===== src/rtl/aes_round_key_gen.sv =====
`default_nettype none
// +----------------------------------------------------------------------------+
// | Module   : aes_sbox / aes_round_key_gen                                    |
// | Brief    : Single-byte AES S-box and iterative AES-128 round-key generator |
// |            emitting round keys 0..NR over a valid/ready handshake.         |
// | Revision : 1.0  initial release                                            |
// +----------------------------------------------------------------------------+

module aes_sbox (
    input  logic [7:0] i_byte,
    output logic [7:0] o_byte
);

    // Index 0 is the leftmost byte of the concatenation.
    localparam logic [0:255][7:0] c_SBOX = {
        128'h637c777bf26b6fc53001672bfed7ab76,
        128'hca82c97dfa5947f0add4a2af9ca472c0,
        128'hb7fd9326363ff7cc34a5e5f171d83115,
        128'h04c723c31896059a071280e2eb27b275,
        128'h09832c1a1b6e5aa0523bd6b329e32f84,
        128'h53d100ed20fcb15b6acbbe394a4c58cf,
        128'hd0efaafb434d338545f9027f503c9fa8,
        128'h51a3408f929d38f5bcb6da2110fff3d2,
        128'hcd0c13ec5f974417c4a77e3d645d1973,
        128'h60814fdc222a908846eeb814de5e0bdb,
        128'he0323a0a4906245cc2d3ac629195e479,
        128'he7c8376d8dd54ea96c56f4ea657aae08,
        128'hba78252e1ca6b4c6e8dd741f4bbd8b8a,
        128'h703eb5664803f60e613557b986c11d9e,
        128'he1f8981169d98e949b1e87e9ce5528df,
        128'h8ca1890dbfe6426841992d0fb054bb16
    };

    assign o_byte = c_SBOX[i_byte];

endmodule

module aes_round_key_gen #(
    parameter int NR = 10
) (
    input  logic         clk,
    input  logic         rst_n,
    input  logic         start,
    input  logic [127:0] key_in,
    output logic         rk_valid,
    input  logic         rk_ready,
    output logic [127:0] rk_out,
    output logic [3:0]   rk_idx,
    output logic         busy,
    output logic         done
);

    localparam logic [0:0] c_IDLE = 1'b0;
    localparam logic [0:0] c_RUN  = 1'b1;
    localparam logic [3:0] c_LAST = 4'(NR);

    logic [0:0]   r_state;
    logic [127:0] r_rk_out;
    logic [3:0]   r_rk_idx;
    logic [7:0]   r_rcon;
    logic         r_rk_valid;
    logic         r_busy;
    logic         r_done;

    logic         w_hs;
    logic [31:0]  w_w0;
    logic [31:0]  w_w1;
    logic [31:0]  w_w2;
    logic [31:0]  w_w3;
    logic [31:0]  w_rot;
    logic [31:0]  w_sub;
    logic [31:0]  w_t;
    logic [31:0]  w_n0;
    logic [31:0]  w_n1;
    logic [31:0]  w_n2;
    logic [31:0]  w_n3;
    logic [7:0]   w_rcon_next;

    assign w_hs = r_rk_valid & rk_ready;

    assign w_w0  = r_rk_out[127:96];
    assign w_w1  = r_rk_out[95:64];
    assign w_w2  = r_rk_out[63:32];
    assign w_w3  = r_rk_out[31:0];
    assign w_rot = {w_w3[23:0], w_w3[31:24]};

    generate
        for (genvar gi = 0; gi < 4; gi++) begin : g_subword
            aes_sbox u_sbox (
                .i_byte (w_rot[8*gi +: 8]),
                .o_byte (w_sub[8*gi +: 8])
            );
        end
    endgenerate

    assign w_t  = w_sub ^ {r_rcon, 24'h000000};
    assign w_n0 = w_w0 ^ w_t;
    assign w_n1 = w_w1 ^ w_n0;
    assign w_n2 = w_w2 ^ w_n1;
    assign w_n3 = w_w3 ^ w_n2;

    // Multiply by x in GF(2^8), reducing by the AES polynomial.
    assign w_rcon_next = {r_rcon[6:0], 1'b0} ^ (r_rcon[7] ? 8'h1b : 8'h00);

    always_ff @(posedge clk) begin
        if (!rst_n) begin
            r_state    <= c_IDLE;
            r_rk_out   <= '0;
            r_rk_idx   <= '0;
            r_rcon     <= 8'h01;
            r_rk_valid <= 1'b0;
            r_busy     <= 1'b0;
            r_done     <= 1'b0;
        end else begin
            r_done <= 1'b0;
            case (r_state)
                c_IDLE: begin
                    if (start) begin
                        r_rk_out   <= key_in;
                        r_rk_idx   <= '0;
                        r_rcon     <= 8'h01;
                        r_rk_valid <= 1'b1;
                        r_busy     <= 1'b1;
                        r_state    <= c_RUN;
                    end
                end
                c_RUN: begin
                    // Without a handshake everything holds, which is the stall.
                    if (w_hs) begin
                        if (r_rk_idx == c_LAST) begin
                            r_rk_valid <= 1'b0;
                            r_busy     <= 1'b0;
                            r_done     <= 1'b1;
                            r_state    <= c_IDLE;
                        end else begin
                            r_rk_out <= {w_n0, w_n1, w_n2, w_n3};
                            r_rk_idx <= r_rk_idx + 4'd1;
                            r_rcon   <= w_rcon_next;
                        end
                    end
                end
                default: begin
                    r_state <= c_IDLE;
                end
            endcase
        end
    end

    assign rk_valid = r_rk_valid;
    assign rk_out   = r_rk_out;
    assign rk_idx   = r_rk_idx;
    assign busy     = r_busy;
    assign done     = r_done;

endmodule

`default_nettype wire


===== config.mk =====
export PLATFORM = asap7
export DESIGN_NAME = aes_round_key_gen
export DESIGN_NICKNAME = d
export VERILOG_FILES = /design/src/rtl/aes_round_key_gen.sv
export SDC_FILE = /design/constraint.sdc
export NUM_CORES = 1
export LEC_CHECK = 0
export ABC_AREA = 1
export BUFFER_PORTS_ARGS = -buffer_cell BUFx4_ASAP7_75t_R
export CAP_MARGIN = 10
export CORE_UTILIZATION = 52
export CORNER = TC
export DETAILED_ROUTE_END_ITERATION = 8
export PLACE_DENSITY = 0.72
export RECOVER_POWER = 25
export SYNTH_ARGS = -nofsm -noshare
export SYNTH_HDL_FRONTEND = slang
export SYNTH_SLANG_ARGS = --single-unit

===== constraint.sdc =====
# times in ps, capacitances in fF
create_clock -name clk -period 1240 [get_ports clk]
set_input_delay 62 -clock clk [delete_from_list [all_inputs] [get_ports clk]]
set_output_delay 62 -clock clk [all_outputs]
set_load 10 [all_outputs]

===== asap7_excerpts/config.mk =====
# Some lines of asap7/config.mk
# The design's config.mk overrides what is set with ?=.
export DONT_USE_CELLS          = *x1p*_ASAP7* *xp*_ASAP7*
export DONT_USE_CELLS          += SDF* ICG*
export MIN_ROUTING_LAYER       ?= M2
export MIN_CLK_ROUTING_LAYER   ?= M4
export MAX_ROUTING_LAYER       ?= M7

===== asap7_excerpts/tech.lef =====
# Some lines of asap7/lef/asap7_tech_1x_201209.lef
LAYER M2
  TYPE ROUTING ;
  DIRECTION HORIZONTAL ;
  WIDTH 0.018 ;
  PITCH 0.045 0.036 ;
END M2
LAYER M3
  TYPE ROUTING ;
  DIRECTION VERTICAL ;
  PITCH 0.036 ;
  WIDTH 0.018 ;
END M3
LAYER M4
  TYPE ROUTING ;
  DIRECTION HORIZONTAL ;
  PITCH 0.048 ;
  WIDTH 0.024 ;
END M4
LAYER M5
  TYPE ROUTING ;
  DIRECTION VERTICAL ;
  PITCH 0.048 ;
  WIDTH 0.024 ;
END M5
LAYER M6
  TYPE ROUTING ;
  DIRECTION HORIZONTAL ;
  PITCH 0.064 ;
  WIDTH 0.032 ;
END M6
LAYER M7
  TYPE ROUTING ;
  DIRECTION VERTICAL ;
  PITCH 0.064 ;
  WIDTH 0.032 ;
  TYPE ROUTING ;
  DIRECTION VERTICAL ;
END M7
# Some lines of asap7/lef/asap7sc7p5t_28_R_1x_220121a.lef
SITE asap7sc7p5t
  CLASS CORE ;
  SIZE 0.054 BY 0.270 ;
END asap7sc7p5t

===== asap7_excerpts/setRC.tcl =====
# Some lines of asap7/setRC.tcl
# kohm/um and fF/um, for estimates until the routed wires are extracted.
set_layer_rc -layer M2 -resistance 4.62311E-02 -capacitance 1.84542E-01
set_layer_rc -layer M3 -resistance 3.63251E-02 -capacitance 1.53955E-01
set_layer_rc -layer M4 -resistance 2.03083E-02 -capacitance 1.89434E-01
set_layer_rc -layer M5 -resistance 1.93005E-02 -capacitance 1.71593E-01
set_layer_rc -layer M6 -resistance 1.18619E-02 -capacitance 1.76146E-01
set_layer_rc -layer M7 -resistance 1.25311E-02 -capacitance 1.47030E-01
set_wire_rc -signal -resistance 3.23151E-02 -capacitance 1.73323E-01
set_wire_rc -clock -resistance 5.13971E-02 -capacitance 1.44549E-01

===== asap7_excerpts/cells.lib =====
/* An excerpt, not the whole library; the values are those that the flow read. It holds, for a
   selection of cell families, the type with the most instances after synthesis (run 1). Some cells
   of the worst setup path after layout (run 1) are included. Delay tables are given for some arcs
   of that path, cut to the rows and columns near its slews and loads. Units and nominal conditions,
   the same in each file, are given once. Other cells, attributes and tables are omitted. */
/* asap7/lib/NLDM/asap7sc7p5t_AO_RVT_TT_nldm_211120.lib.gz */
library (asap7sc7p5t_AO_RVT_TT_nldm_211120) {
  delay_model : table_lookup;
  capacitive_load_unit (1,ff);
  leakage_power_unit : "1pW";
  time_unit : "1ps";
  voltage_unit : "1V";
  input_threshold_pct_fall : 50;
  input_threshold_pct_rise : 50;
  nom_temperature : 25;
  nom_voltage : 0.7;
  output_threshold_pct_fall : 50;
  output_threshold_pct_rise : 50;
  slew_lower_threshold_pct_fall : 10;
  slew_lower_threshold_pct_rise : 10;
  slew_upper_threshold_pct_fall : 90;
  slew_upper_threshold_pct_rise : 90;
  operating_conditions (PVT_0P7V_25C) {
    process : 1;
    temperature : 25;
    voltage : 0.7;
  }
  cell (AOI21x1_ASAP7_75t_R) {
    area : 0.11664;
    leakage_power () {
      value : 126.959;
    }
    pin (Y) {
      direction : output;
      function : "(!A1 * !B) + (!A2 * !B)";
    }
    pin (A1) {
      direction : input;
      capacitance : 1.11252;
      rise_capacitance : 1.09883;
      fall_capacitance : 1.11252;
    }
    pin (A2) {
      direction : input;
      capacitance : 0.963289;
      rise_capacitance : 0.963289;
      fall_capacitance : 0.962465;
    }
    pin (B) {
      direction : input;
      capacitance : 1.13437;
      rise_capacitance : 1.13437;
      fall_capacitance : 1.1324;
    }
  }
}
/* asap7/lib/NLDM/asap7sc7p5t_INVBUF_RVT_TT_nldm_220122.lib.gz */
library (asap7sc7p5t_INVBUF_RVT_TT_nldm_211120) {
  lu_table_template (delay_template_7x7_x1) {
    variable_1 : input_net_transition;
    variable_2 : total_output_net_capacitance;
  }
  cell (BUFx3_ASAP7_75t_R) {
    area : 0.08748;
    pin (Y) {
      direction : output;
      function : "A";
      timing () {
        related_pin : "A";
        timing_sense : positive_unate;
        timing_type : combinational;
        cell_rise (delay_template_7x7_x1) {
          index_1 ("160, 320");
          index_2 ("23.04, 46.08, 92.16");
          values ( \
            "72.6131, 103.187, 164.469", \
            "85.4655, 115.86, 176.886" \
          );
        }
      }
    }
    pin (A) {
      direction : input;
      capacitance : 0.62959;
      rise_capacitance : 0.62959;
      fall_capacitance : 0.629566;
    }
  }
  cell (INVx2_ASAP7_75t_R) {
    area : 0.05832;
    pin (Y) {
      direction : output;
      function : "!A";
      timing () {
        related_pin : "A";
        timing_sense : negative_unate;
        timing_type : combinational;
        cell_fall (delay_template_7x7_x1) {
          index_1 ("10, 20");
          index_2 ("11.52, 23.04, 46.08");
          values ( \
            "23.8839, 42.5137, 79.938", \
            "27.4291, 46.1422, 83.5147" \
          );
        }
      }
    }
    pin (A) {
      direction : input;
      capacitance : 1.19281;
      rise_capacitance : 1.19281;
      fall_capacitance : 1.19161;
    }
  }
}
/* asap7/lib/NLDM/asap7sc7p5t_OA_RVT_TT_nldm_211120.lib.gz */
library (asap7sc7p5t_OA_RVT_TT_nldm_211120) {
  lu_table_template (delay_template_7x7_x1) {
    variable_1 : input_net_transition;
    variable_2 : total_output_net_capacitance;
  }
  cell (OA21x2_ASAP7_75t_R) {
    area : 0.10206;
    pin (Y) {
      direction : output;
      function : "(A1 * B) + (A2 * B)";
      timing () {
        related_pin : "A1";
        timing_sense : positive_unate;
        timing_type : combinational;
        cell_rise (delay_template_7x7_x1) {
          index_1 ("5, 10, 20");
          index_2 ("1.44, 2.88");
          values ( \
            "21.0349, 24.7127", \
            "22.5516, 26.2269", \
            "25.8528, 29.4723" \
          );
        }
      }
    }
    pin (A1) {
      direction : input;
      capacitance : 0.554684;
      rise_capacitance : 0.547145;
      fall_capacitance : 0.554684;
    }
    pin (A2) {
      direction : input;
      capacitance : 0.584891;
      rise_capacitance : 0.583924;
      fall_capacitance : 0.584891;
    }
    pin (B) {
      direction : input;
      capacitance : 0.572654;
      rise_capacitance : 0.572654;
      fall_capacitance : 0.565111;
    }
  }
  cell (OAI21x1_ASAP7_75t_R) {
    area : 0.11664;
    leakage_power () {
      value : 140.085;
    }
    pin (Y) {
      direction : output;
      function : "(!A1 * !A2) + (!B)";
    }
    pin (A1) {
      direction : input;
      capacitance : 1.1124;
      rise_capacitance : 1.1124;
      fall_capacitance : 1.09705;
    }
    pin (A2) {
      direction : input;
      capacitance : 0.952497;
      rise_capacitance : 0.952497;
      fall_capacitance : 0.952422;
    }
    pin (B) {
      direction : input;
      capacitance : 1.25069;
      rise_capacitance : 1.24855;
      fall_capacitance : 1.25069;
    }
  }
}
/* asap7/lib/NLDM/asap7sc7p5t_SEQ_RVT_TT_nldm_220123.lib */
library (asap7sc7p5t_SEQ_RVT_TT_nldm_220123) {
  lu_table_template (delay_template_7x7) {
    variable_1 : input_net_transition;
    variable_2 : total_output_net_capacitance;
  }
  cell (DFFHQNx3_ASAP7_75t_R) {
    area : 0.32076;
    pin (QN) {
      direction : output;
      function : "IQN";
      timing () {
        related_pin : "CLK";
        timing_sense : non_unate;
        timing_type : rising_edge;
        cell_fall (delay_template_7x7) {
          index_1 ("5, 10, 20");
          index_2 ("23.04, 46.08");
          values ( \
            "107.964, 136.985", \
            "109.699, 138.738", \
            "113.024, 142.064" \
          );
        }
      }
    }
    pin (CLK) {
      direction : input;
      capacitance : 0.475262;
      rise_capacitance : 0.475262;
      fall_capacitance : 0.474992;
    }
    pin (D) {
      direction : input;
      capacitance : 0.55868;
      rise_capacitance : 0.55868;
      fall_capacitance : 0.555974;
    }
    ff (IQN,IQNN) {
      clocked_on : "CLK";
      next_state : "!D";
    }
  }
}
/* asap7/lib/NLDM/asap7sc7p5t_SIMPLE_RVT_TT_nldm_211120.lib.gz */
library (asap7sc7p5t_SIMPLE_RVT_TT_nldm_211120) {
  lu_table_template (delay_template_7x7_x1) {
    variable_1 : input_net_transition;
    variable_2 : total_output_net_capacitance;
  }
  cell (AND2x2_ASAP7_75t_R) {
    area : 0.08748;
    pin (Y) {
      direction : output;
      function : "(A * B)";
      timing () {
        related_pin : "B";
        timing_sense : positive_unate;
        timing_type : combinational;
        cell_fall (delay_template_7x7_x1) {
          index_1 ("40, 80, 160, 320");
          index_2 ("23.04, 46.08");
          values ( \
            "67.8802, 105.382", \
            "77.7734, 115.191", \
            "91.5942, 129.17", \
            "111.274, 148.692" \
          );
        }
      }
    }
    pin (A) {
      direction : input;
      capacitance : 0.483326;
      rise_capacitance : 0.483326;
      fall_capacitance : 0.470103;
    }
    pin (B) {
      direction : input;
      capacitance : 0.526322;
      rise_capacitance : 0.526025;
      fall_capacitance : 0.526322;
    }
  }
  cell (NAND2x1_ASAP7_75t_R) {
    area : 0.08748;
    leakage_power () {
      value : 91.2355;
    }
    pin (Y) {
      direction : output;
      function : "(!A) + (!B)";
    }
    pin (A) {
      direction : input;
      capacitance : 0.990183;
      rise_capacitance : 0.990183;
      fall_capacitance : 0.953971;
    }
    pin (B) {
      direction : input;
      capacitance : 0.990331;
      rise_capacitance : 0.988843;
      fall_capacitance : 0.990331;
    }
  }
}

# The excerpt's cells in the synthesized netlist (run 1)
[synth_cells_by_type] lib_cell="AOI21x1" n=773 area_um2=90.163
[synth_cells_by_type] lib_cell="OAI21x1" n=640 area_um2=74.650
[synth_cells_by_type] lib_cell="NAND2x1" n=594 area_um2=51.963
[synth_cells_by_type] lib_cell="AND2x2" n=160 area_um2=13.997
[synth_cells_by_type] lib_cell="OA21x2" n=138 area_um2=14.084
[synth_cells_by_type] lib_cell="BUFx3" n=47 area_um2=4.112
[synth_cells_by_type] lib_cell="INVx2" n=22 area_um2=1.283
[synth_cells_by_type] lib_cell="types not in the excerpt (32)" n=1949 area_um2=196.072
[synth_cells_by_type] lib_cell="all cells" n=4323 area_um2=446.323

# Worst setup path after layout (run 1), arc by arc
# Extracted parasitics: loads include the wires, and delays are computed at the effective capacitance, not at the whole load.
[layout_launch] path_kind="flip-flop to flip-flop" launch_clk_at_ps=79.5
[layout_arcs] lib_cell="DFFHQNx3" pins="CLK to QN" edges="rise to fall" wire_delay_in_ps=0.0 input_slew_ps=12.1 load_fF=40.38 arc_delay_ps=121.3 t_out_ps=200.8
[layout_arcs] lib_cell="INVx4" pins="A to Y" edges="fall to rise" wire_delay_in_ps=2.4 input_slew_ps=135.7 load_fF=38.21 arc_delay_ps=75.7 t_out_ps=278.8
[layout_arcs] lib_cell="AND3x1" pins="A to Y" edges="rise to rise" wire_delay_in_ps=5.4 input_slew_ps=133.3 load_fF=3.59 arc_delay_ps=57.1 t_out_ps=341.3
[layout_arcs] lib_cell="AND2x2" pins="A to Y" edges="rise to rise" wire_delay_in_ps=0.3 input_slew_ps=39.7 load_fF=2.41 arc_delay_ps=29.4 t_out_ps=371.0
[layout_arcs] lib_cell="INVx2" pins="A to Y" edges="rise to fall" wire_delay_in_ps=0.1 input_slew_ps=16.8 load_fF=38.06 arc_delay_ps=64.4 t_out_ps=435.6
[layout_arcs] lib_cell="AND2x2" pins="B to Y" edges="fall to fall" wire_delay_in_ps=2.3 input_slew_ps=144.6 load_fF=38.65 arc_delay_ps=101.5 t_out_ps=539.3
[layout_arcs] lib_cell="INVx4" pins="A to Y" edges="fall to rise" wire_delay_in_ps=12.9 input_slew_ps=159.3 load_fF=50.48 arc_delay_ps=94.5 t_out_ps=646.7
[layout_arcs] lib_cell="BUFx3" pins="A to Y" edges="rise to rise" wire_delay_in_ps=16.4 input_slew_ps=162.5 load_fF=46.84 arc_delay_ps=95.8 t_out_ps=758.8
[layout_arcs] lib_cell="OA21x2" pins="B to Y" edges="rise to rise" wire_delay_in_ps=15.4 input_slew_ps=162.4 load_fF=0.73 arc_delay_ps=42.1 t_out_ps=816.3
[layout_arcs] lib_cell="OA21x2" pins="B to Y" edges="rise to rise" wire_delay_in_ps=0.1 input_slew_ps=14.3 load_fF=0.57 arc_delay_ps=21.7 t_out_ps=838.1
[layout_arcs] lib_cell="OA21x2" pins="A1 to Y" edges="rise to rise" wire_delay_in_ps=0.0 input_slew_ps=18.0 load_fF=0.86 arc_delay_ps=23.7 t_out_ps=861.8
[layout_capture] arrival_time_ps=861.9 t_required_ps=1306.2 setup_slack_ps=444.4

==> impl_metrics.toml, run 1 <==
[run_status]
status = "complete, but fails checks"
violations = "slew limit"

[critical_path]
critPathKind = "reg2reg"
crit_buf_inv = 4
cpPeakStageDelay_ps = 121
cp-start-kind = "register"
end_kind = "register"
required_ps = 1306
crit_fanout = 47
cpMostUsedCell = "OA21x2"
worstPathArrival_ps = 862
worstPathCellList = "INVx4, AND3x1, AND2x2, INVx2, AND2x2, INVx4, BUFx3, OA21x2, OA21x2, OA21x2"
critical-path-top-delay-family = "buffers and inverters"
slowest_stage = "DFFHQNx3"

[sta]
finalClockSkew_ps = 7.409
report.final.slew_viol_count = 77
setup-tns-final_ps = 0
hold_viol = 0
fmax_ghz = 1.257
slew_headroom = -0.1902
grt_setup_unrepaired = "false"
worst_pin_slew_ps = 380.9
setup_viol = 0
period_needed_ps = 795.6
fin_crit_sh = 0.6416

[yosys]
synth-main-ff-cell = "DFFHQNx1"
syn-num-nets = 4455
ys_top_cells_by_count = "773 x AOI21x1, 640 x OAI21x1, 594 x NAND2x1, 451 x INVx1, 434 x NOR2x1"
ys_seq_area_frac = 0.09343
synth.avg_cell_area_um2 = 0.1032
synthDominantCellAreaShare = 0.2020
synth_fa_ha_area_frac = 0
synth_comb_area_leader = "compound AO/OA/AOI/OAI gates"
ys_ff_latch = 143
synth_most_common_cell = "AOI21x1"
ys_types = 39
synth_area_um2 = 446.3
yosysTopAreaCell = "AOI21x1"
synth_xor_area_frac = 0.01114
synth_area_leaders = "AOI21x1 20%, OAI21x1 17%, NAND2x1 12%, DFFHQNx1 9.3%, NOR2x1 8.5%"
synth_compound_area_frac = 0.4784
yosys.area_share.simple = 0.3065
synth-async-reset-ratio = 0
yosysWarnings = 1
syn_inst = 4323

[clocking]
post_cts_resized = 0
post-cts-setup-buffers = 0
clk_pin_slew_ps = 15
numCtsBuffers = 17
htreeDepth = 4
clock_path_buffers = 2
numClockSinks = 143
insertion_delay_ps = 83
postCtsHoldBufs = 0
tritoncts = "done"
clockRootBuffer = "BUFx8"

[finish]
area_growth_pct = 3.956
final_nets = 4488
antennaDiodeCount = 0
fill_cells = 4840
drive_gt1_frac = 0.1762
seq_area_um2 = 41.95
multi_input_area_um2 = 355.3
final_util = 0.5436

[pwr]
p_leak_uw = 0.3733
ir_drop_mv = 1.335
power_density_mw_per_mm2 = 2626

[route]
vias = 39530
viasPerCell = 8.520
drt_iter0_drc = 767
antenna_left = 0
drt_wl_total_um = 13470
wl_per_cell_um = 2.903
drt_pass1_iterations = 4
drc = 0

[floorplan]
initial_core_util = 0.5230
core_um2 = 853.5
dieArea_um2 = 979.4
die_h_um = 31.30
die_w_um = 31.30
ios = 267
rows = 108

[place]
place_hpwl_um = 10090
io_buffers = 266
gp_congestion = 0.6738

[flow_run]
cap_viol_max_count = 0

[global_route]
grt-ovfl-total = 0
grt_first_pass_wirelength_um = 19930
grt_max_degree = 125
track_usage = 0.1633
grt_pass1_vias = 34430

[worst_hold_path]
worstHoldPathType = "in2reg"
==> cell families (layout without fill, tap and decap cells) <==
kind of cell    after synthesis  count (layout)
compound gates             1919            1919
xor+xnor                     31              31
buf+inv                     779             825
flops                       143             143
simple gates               1451            1451
==> registers in the layout, summed over array words and instances (netlist names) <==
name and count:
busy 1, rk_idx 4, r_rcon 8, r_state 1, done 1, rk_out 128
==> layer usage <==
metal / GRT usage / routed length [µm] / up-vias
M7: 0 / 0 / -
M6: 0 / 0 / 0
M5: 0.04191 / 503 / 0
M4: 0.06535 / 2162 / 443
M3: 0.3261 / 6456 / 3470
M2: 0.3619 / 4345 / 21150
M1: - / - / 14460
==> placed cells by master (no fill, tap or decap), types with 27 or more instances in the layout <==
cell,count
NOR3x1,28
INVx1,440
OAI21x1,640
AND2x2,160
BUFx3,46
OA21x2,138
NAND3x1,90
NOR2x1,434
AND3x1,72
BUFx2,70
BUFx4,199
NAND2x1,594
AOI21x1,773
DFFHQNx1,127
AO21x1,328
INVx2,27
OR3x1,40
==> cell type report <==
cell class,count,share of cell area
tap,271,0.01703
timing repair buffer,315,0.06392
clock buffer,26,0.01518
inverter,478,0.04670
multi-input combinational,3401,0.7657
clock inverter,6,0.001068
sequential,143,0.09041
==> stage by stage <==
step           setup WS (ps)  power [µW]  std cells  hold slack (ps)  area (µm²)
2_1_floorplan          806.5       914.2       4323            66.52       446.3
3_3_place_gp           460.3        1019       4608            68.08       458.4
3_5_place_dp           458.8        1023       4608            68.25       458.4
4_1_cts                462.4        1212       4640           0.8992       466.0
5_1_grt                423.4        1254       4640            3.119       464.0
6_report               444.4        1218       4640            7.254       464.0
==> where the power goes <==
| group | total, µW | switching, µW | internal, µW |
|---|---|---|---|
| combinational | 854 | 572 | 281 |
| sequential | 175 | 19.3 | 155 |
| clock | 190 | 68.5 | 121 |
| total | 1220 | 660 | 558 |
==> worst reg2reg max path, stage by stage (launching register included) <==
cell and delay [ps]:
DFFHQNx3 121, INVx4 78, AND3x1 62, AND2x2 30, INVx2 65, AND2x2 104, INVx4 107, BUFx3 112
OA21x2 57, OA21x2 22, OA21x2 24
==> worst paths after layout <==
path | startpoint | endpoint | slack, ps | cells after the start
worst min-delay path | key_in[50] | rk_out[50]$_SDFFE_PN0P_ | 7 | 3
worst min register to register | busy$_SDFFE_PN0P_ | busy$_SDFFE_PN0P_ | 69 | 2
worst max-delay path | r_state$_SDFF_PN0_ | rk_out[84]$_SDFFE_PN0P_ | 444 | 10
worst max register to register | r_state$_SDFF_PN0_ | rk_out[84]$_SDFFE_PN0P_ | 444 | 10
Note: power is estimated with default switching activity, not from simulation.
==> inputs of run 2 (changes only) <==
- PLACE_DENSITY: 0.72 -> 0.75
- clock period: 1240 -> 670 ps (I/O delays scaled with it)
==> run 2 against run 1 <==
The run now ends clean. Total power grew 88%. Routed wire length grew 1.1%. Critical path depth grew 6. Core utilization grew 1.2 points. Sequential power grew 85%. Clock power grew 94%. First-iteration DRC count grew 7.8%. Critical endpoint is now rk_out[2]$_SDFFE_PN0P_. Largest cell class unchanged.
==> impl_metrics.toml, run 2 (synthesis results as in run 1) <==
[clocking]
clockRootBuffer = "BUFx8"
post-cts-setup-buffers = 0
postCtsHoldBufs = 91
htreeDepth = 4
numCtsBuffers = 17
tritoncts = "done"
numClockSinks = 143
clock_path_buffers = 2
clk_pin_slew_ps = 14
post_cts_resized = 0
insertion_delay_ps = 84

[floorplan]
die_w_um = 31.30
initial_core_util = 0.5230
rows = 108
dieArea_um2 = 979.4
core_um2 = 853.5
ios = 267
die_h_um = 31.30

[finish]
final_util = 0.5555
final_cell_mix = "773 x AOI21x1, 640 x OAI21x1, 594 x NAND2x1"
final_common_cell = "AOI21x1"
final_nets = 4603
final_cell_count_no_fill = 4754
drive_gt1_frac = 0.1970
antennaDiodeCount = 0
area_growth_pct = 6.226
largest_register_ffs = 128

[sta]
report.final.slew_viol_count = 0
fin_crit_sh = 0.8768
hold_viol = 0
setup_slack_ps = 82.51
setup-tns-final_ps = 0
setup_viol = 0
fmax_ghz = 1.702
worst_pin_slew_ps = 304.0
grt_setup_unrepaired = "false"
period_needed_ps = 587.5
slew_headroom = 0.04998
finalClockSkew_ps = 7.602

[worst_hold_path]
min_to = "rk_out[94]$_SDFFE_PN0P_"
min_path_cells = 4
worstHoldPathType = "in2reg"
worstHoldStart = "key_in[94]"

[critical_path]
worstPathCellList = "INVx2, NOR2x1, NAND2x1, AOI21x1, NAND2x1, AOI21x1, INVx1, NOR2x1, OAI21x1, AOI21x1, OAI21x1, AOI21x1, OAI21x1, INVx1, NAND2x1, AOI21x1"
crit_fanout = 16
cpPeakStageDelay_ps = 103
slowest_stage = "DFFHQNx1"
r2r-start = "rk_out[24]$_SDFFE_PN0P_"
crit_buf_inv = 3
required_ps = 745
end_kind = "register"
rr_worst_depth = 16
cp-start-kind = "register"
worstPathArrival_ps = 662
rrSetupSlack_ps = 83
reg2reg_to = "rk_out[2]$_SDFFE_PN0P_"
cpMostUsedCell = "AOI21x1"
critPathKind = "reg2reg"
critical-path-top-delay-family = "simple AND/OR/NAND/NOR gates"

[pwr]
power_density_mw_per_mm2 = 4822
p_leak_uw = 0.3859
ir_drop_mv = 2.810

[route]
drt_iter0_drc = 827
wl_per_cell_um = 2.864
vias = 40300
viasPerCell = 8.476
drt_wl_total_um = 13620
drt_pass1_iterations = 4
drc = 0
antenna_left = 0

[place]
gp_congestion = 0.6988
place_hpwl_um = 10200
io_buffers = 266
dpl_worst_slack_ps = 103.3
dp.cells = 4630

[global_route]
grt_max_degree = 164
grt_first_pass_wirelength_um = 20110
track_usage = 0.1646
grt_pass1_vias = 35190
grt-ovfl-total = 0

[run_status]
status = "finished, final reports clean"

[flow_run]
cap_viol_max_count = 0
## run 2: changes by cell type in the layout (fill, tap and decap cells not counted), moves of 2 or more
cell and change:
INVx3 -2, BUFx6f +15, BUFx2 +91, BUFx3 +5, BUFx4 +2, BUFx10 +2
## run 2: where the power goes
part | internal [µW] | leakage [µW] | total [µW] | switching, µW
Sequential | 287 | 0.0331 | 323 | 35.8
Combinational | 529 | 0.341 | 1590 | 1060
Clock | 238 | 0.0121 | 369 | 130
Total | 1050 | 0.386 | 2290 | 1230
## run 2: worst reg2reg max path, stage by stage (launching register included)
cell and delay, ps:
DFFHQNx1 103, INVx2 77, NOR2x1 82, NAND2x1 59, AOI21x1 31, NAND2x1 20, AOI21x1 15, INVx1 17
NOR2x1 15, OAI21x1 19, AOI21x1 23, OAI21x1 21, AOI21x1 16, OAI21x1 31, INVx1 21, NAND2x1 16
AOI21x1 15
## run 2: cell type report
| type | count | area [µm²] |
|---|---|---|
| clock buffers | 27 | 7.480 |
| clock inverters | 4 | 0.3645 |
| repair buffers | 430 | 39.53 |
| inverters | 478 | 21.62 |
| multi-input cells | 3401 | 355.3 |
| well taps | 271 | 7.902 |
| fillers | 4641 | 379.3 |
| flip-flops and latches | 143 | 41.95 |
## run 2: worst max path at each step
stage | from | end | slack (ps) | cells past startpoint
2_1_floorplan | rk_out[25]$_SDFFE_PN0P_ | rk_out[38]$_SDFFE_PN0P_ | 237 | 15
3_3_place_gp | rk_out[24]$_SDFFE_PN0P_ | rk_out[2]$_SDFFE_PN0P_ | 110 | 16
3_5_place_dp | rk_out[24]$_SDFFE_PN0P_ | rk_out[2]$_SDFFE_PN0P_ | 103 | 16
4_1_cts | rk_out[24]$_SDFFE_PN0P_ | rk_out[2]$_SDFFE_PN0P_ | 99 | 16
5_1_grt | rk_out[24]$_SDFFE_PN0P_ | rk_out[2]$_SDFFE_PN0P_ | 65 | 16
6_report | rk_out[24]$_SDFFE_PN0P_ | rk_out[2]$_SDFFE_PN0P_ | 83 | 16
## run 2: per-stage QoR
stage	cell area (µm²)	hold slack, ps	total power [µW]
2_1_floorplan	446.3	41.66	1692
3_3_place_gp	461.5	66.52	1884
3_5_place_dp	461.5	66.57	1894
4_1_cts	475.9	0.006342	2271
5_1_grt	474.1	0.6786	2349
6_report	474.1	5.932	2286
## run 2: layer usage
| metal | wire length (µm) | GRT usage | vias up |
|---|---|---|---|
| M1 | - | - | 14690 |
| M2 | 4303 | 0.3640 | 21290 |
| M3 | 6568 | 0.3345 | 3820 |
| M4 | 2210 | 0.05986 | 490 |
| M5 | 531 | 0.04150 | 4 |
| M6 | 1 | 0 | 0 |
| M7 | 0 | 0 | - |
==> inputs of run 3 (changes only) <==
- PLACE_DENSITY: 0.75 -> 0.76
- SYNTH_HIERARCHICAL: unset -> 1
- SYNTH_MINIMUM_KEEP_SIZE: unset -> 0
==> run 3 against run 2 <==
Total power up 6.2%. Register-to-register slack worse by 18 ps. Non-clock buffer count down 9. Worst setup slack worse by 18 ps. Sequential power about the same. Critical path depth up 1. Critical endpoint unchanged.
==> impl_metrics.toml, run 3 <==
[flow_run]
cap_viol_max_count = 0

[place]
gp_congestion = 0.7066
io_buffers = 266
place_hpwl_um = 8604
dpl_worst_slack_ps = 81.68

[clocking]
insertion_delay_ps = 85
clock_path_buffers = 2
numClockSinks = 143
clk_pin_slew_ps = 15
post-cts-setup-buffers = 0
numCtsBuffers = 17
postCtsHoldBufs = 77
clockRootBuffer = "BUFx8"
tritoncts = "done"
htreeDepth = 4
post_cts_resized = 0

[finish]
final_cell_mix = "509 x NAND2x1, 435 x AOI21x1, 388 x NOR2x1"
antennaDiodeCount = 0
final_common_cell = "NAND2x1"
area_growth_pct = 8.463
multi_input_area_um2 = 283.3
final_nets = 3714
largest_register_ffs = 128
seq_area_um2 = 41.73
drive_gt1_frac = 0.3071
fill_cells = 3734

[sta]
setup_viol = 0
report.final.slew_viol_count = 0
setup_slack_ps = 64.77
hold_viol = 0
worst_pin_slew_ps = 232.7
finalClockSkew_ps = 9.475
fmax_ghz = 1.652
period_needed_ps = 605.2
fin_crit_sh = 0.9033
grt_setup_unrepaired = "false"
setup-tns-final_ps = 0
hold-worst-slack_ps = 1.691
slew_headroom = 0.2728

[route]
drt_iter0_drc = 569
drt_wl_total_um = 11360
wl_per_cell_um = 2.960
drt_pass1_iterations = 4
antenna_left = 0
drc = 0
vias = 32180
viasPerCell = 8.384

[floorplan]
die_h_um = 28.40
ios = 267
rows = 97
die_w_um = 28.40
core_um2 = 690.2
dieArea_um2 = 806.3
initial_core_util = 0.5250

[worst_hold_path]
worstHoldPathType = "in2reg"

[pwr]
ir_drop_mv = 3.278
power_uw = 2429
power_density_mw_per_mm2 = 6181
p_leak_uw = 0.3376

[yosys]
yosysTopAreaCell = "AOI21x1"
synth_area_leaders = "AOI21x1 14%, NAND2x1 12%, DFFHQNx1 12%, OAI21x1 11%, NOR2x1 9.4%"
synth-main-ff-cell = "DFFHQNx1"
ys_top_cells_by_count = "509 x NAND2x1, 435 x AOI21x1, 388 x NOR2x1, 355 x OAI21x1, 287 x AO21x1"
synth-async-reset-ratio = 0
syn-num-nets = 3507
synth_most_common_cell = "NAND2x1"
ys_ff_latch = 143
synth_area_um2 = 362.3
ys_seq_area_frac = 0.1151
ys_types = 41
synthDominantCellAreaShare = 0.1400
syn_inst = 3375
synth.avg_cell_area_um2 = 0.1074
yosysWarnings = 36

[global_route]
grt_first_pass_wirelength_um = 16600
track_usage = 0.1660
grt_pass1_vias = 27960
grt_max_degree = 129
grt-ovfl-total = 0

[critical_path]
end_kind = "register"
cp-start-kind = "register"
critPathKind = "reg2reg"
rrSetupSlack_ps = 65
required_ps = 736
worstPathArrival_ps = 671
crit_fanout = 17

[run_status]
status = "finished, final reports clean"
## run 3: logic make-up (layout without fill, tap and decap cells)
kind of cell    after synthesis  count (layout)  share of synthesized area
compound gates             1389            1389                     0.4169
simple gates               1237            1237                     0.3207
buf+inv                     506             726                     0.1031
flops                       143             143                     0.1151
xor+xnor                    100             100                    0.04427
## run 3: worst paths after layout
kind | startpoint | endpoint | cells past startpoint
setup / recovery | rk_out[24]$_SDFFE_PN0P_ | rk_out[2]$_SDFFE_PN0P_ | 17
hold reg to reg | rk_out[7]$_SDFFE_PN0P_ | rk_out[7]$_SDFFE_PN0P_ | 1
hold / removal | key_in[116] | rk_out[116]$_SDFFE_PN0P_ | 4
setup reg to reg | rk_out[24]$_SDFFE_PN0P_ | rk_out[2]$_SDFFE_PN0P_ | 17
## run 3: area by class of cell
| cell class | instances | share of cell area |
|---|---|---|
| Clock buffer | 19 | 0.01573 |
| Multi-Input combinational cell | 2726 | 0.7208 |
| Timing Repair Buffer | 421 | 0.09732 |
| Inverter | 273 | 0.03391 |
| Sequential cell | 143 | 0.1062 |
| Clock inverter | 13 | 0.007977 |
| Tap cell | 243 | 0.01803 |
## run 3: report_power, final
group / internal [µW] / switching (µW)
sequential: 295 / 25.0
combinational: 650 / 1090
clock: 213 / 151
## run 3: layer usage
layer  track usage  vias up  routed length, µm  part of all wire
M1               -    11610                  -                 -
M2          0.3592    16820               3552              0.31
M3          0.3379     3246               5477              0.48
M4         0.06835      483               1835              0.16
M5         0.04299       10                488             0.043
M6               0        4                  4           0.00035
M7       0.0004861        -                  4           0.00035
## run 3: critical path, stage by stage, from the launching register on
cell and delay (ps):
DFFHQNx1 71, INVx2 56, BUFx3 60, NOR2x1 52, INVx1 36, AND2x2 30, NOR2x1 13, AOI21x1 16
AOI21x1 16, NAND2x1 27, NAND2x1 13, NAND2x1 18, XOR2x2 32, XOR2x2 36, XOR2x2 27, AO21x1 28
AO21x1 28, NOR2x1 12
## run 3: per-stage QoR
step	utilization	instances	area [µm²]
global route	0.5694	3838	393.0
finish	0.5694	3838	393.0
detailed placement	0.5502	3725	379.7
floorplan	-	3375	362.3
CTS	0.5718	3834	394.7
global placement	0.5502	3725	379.7
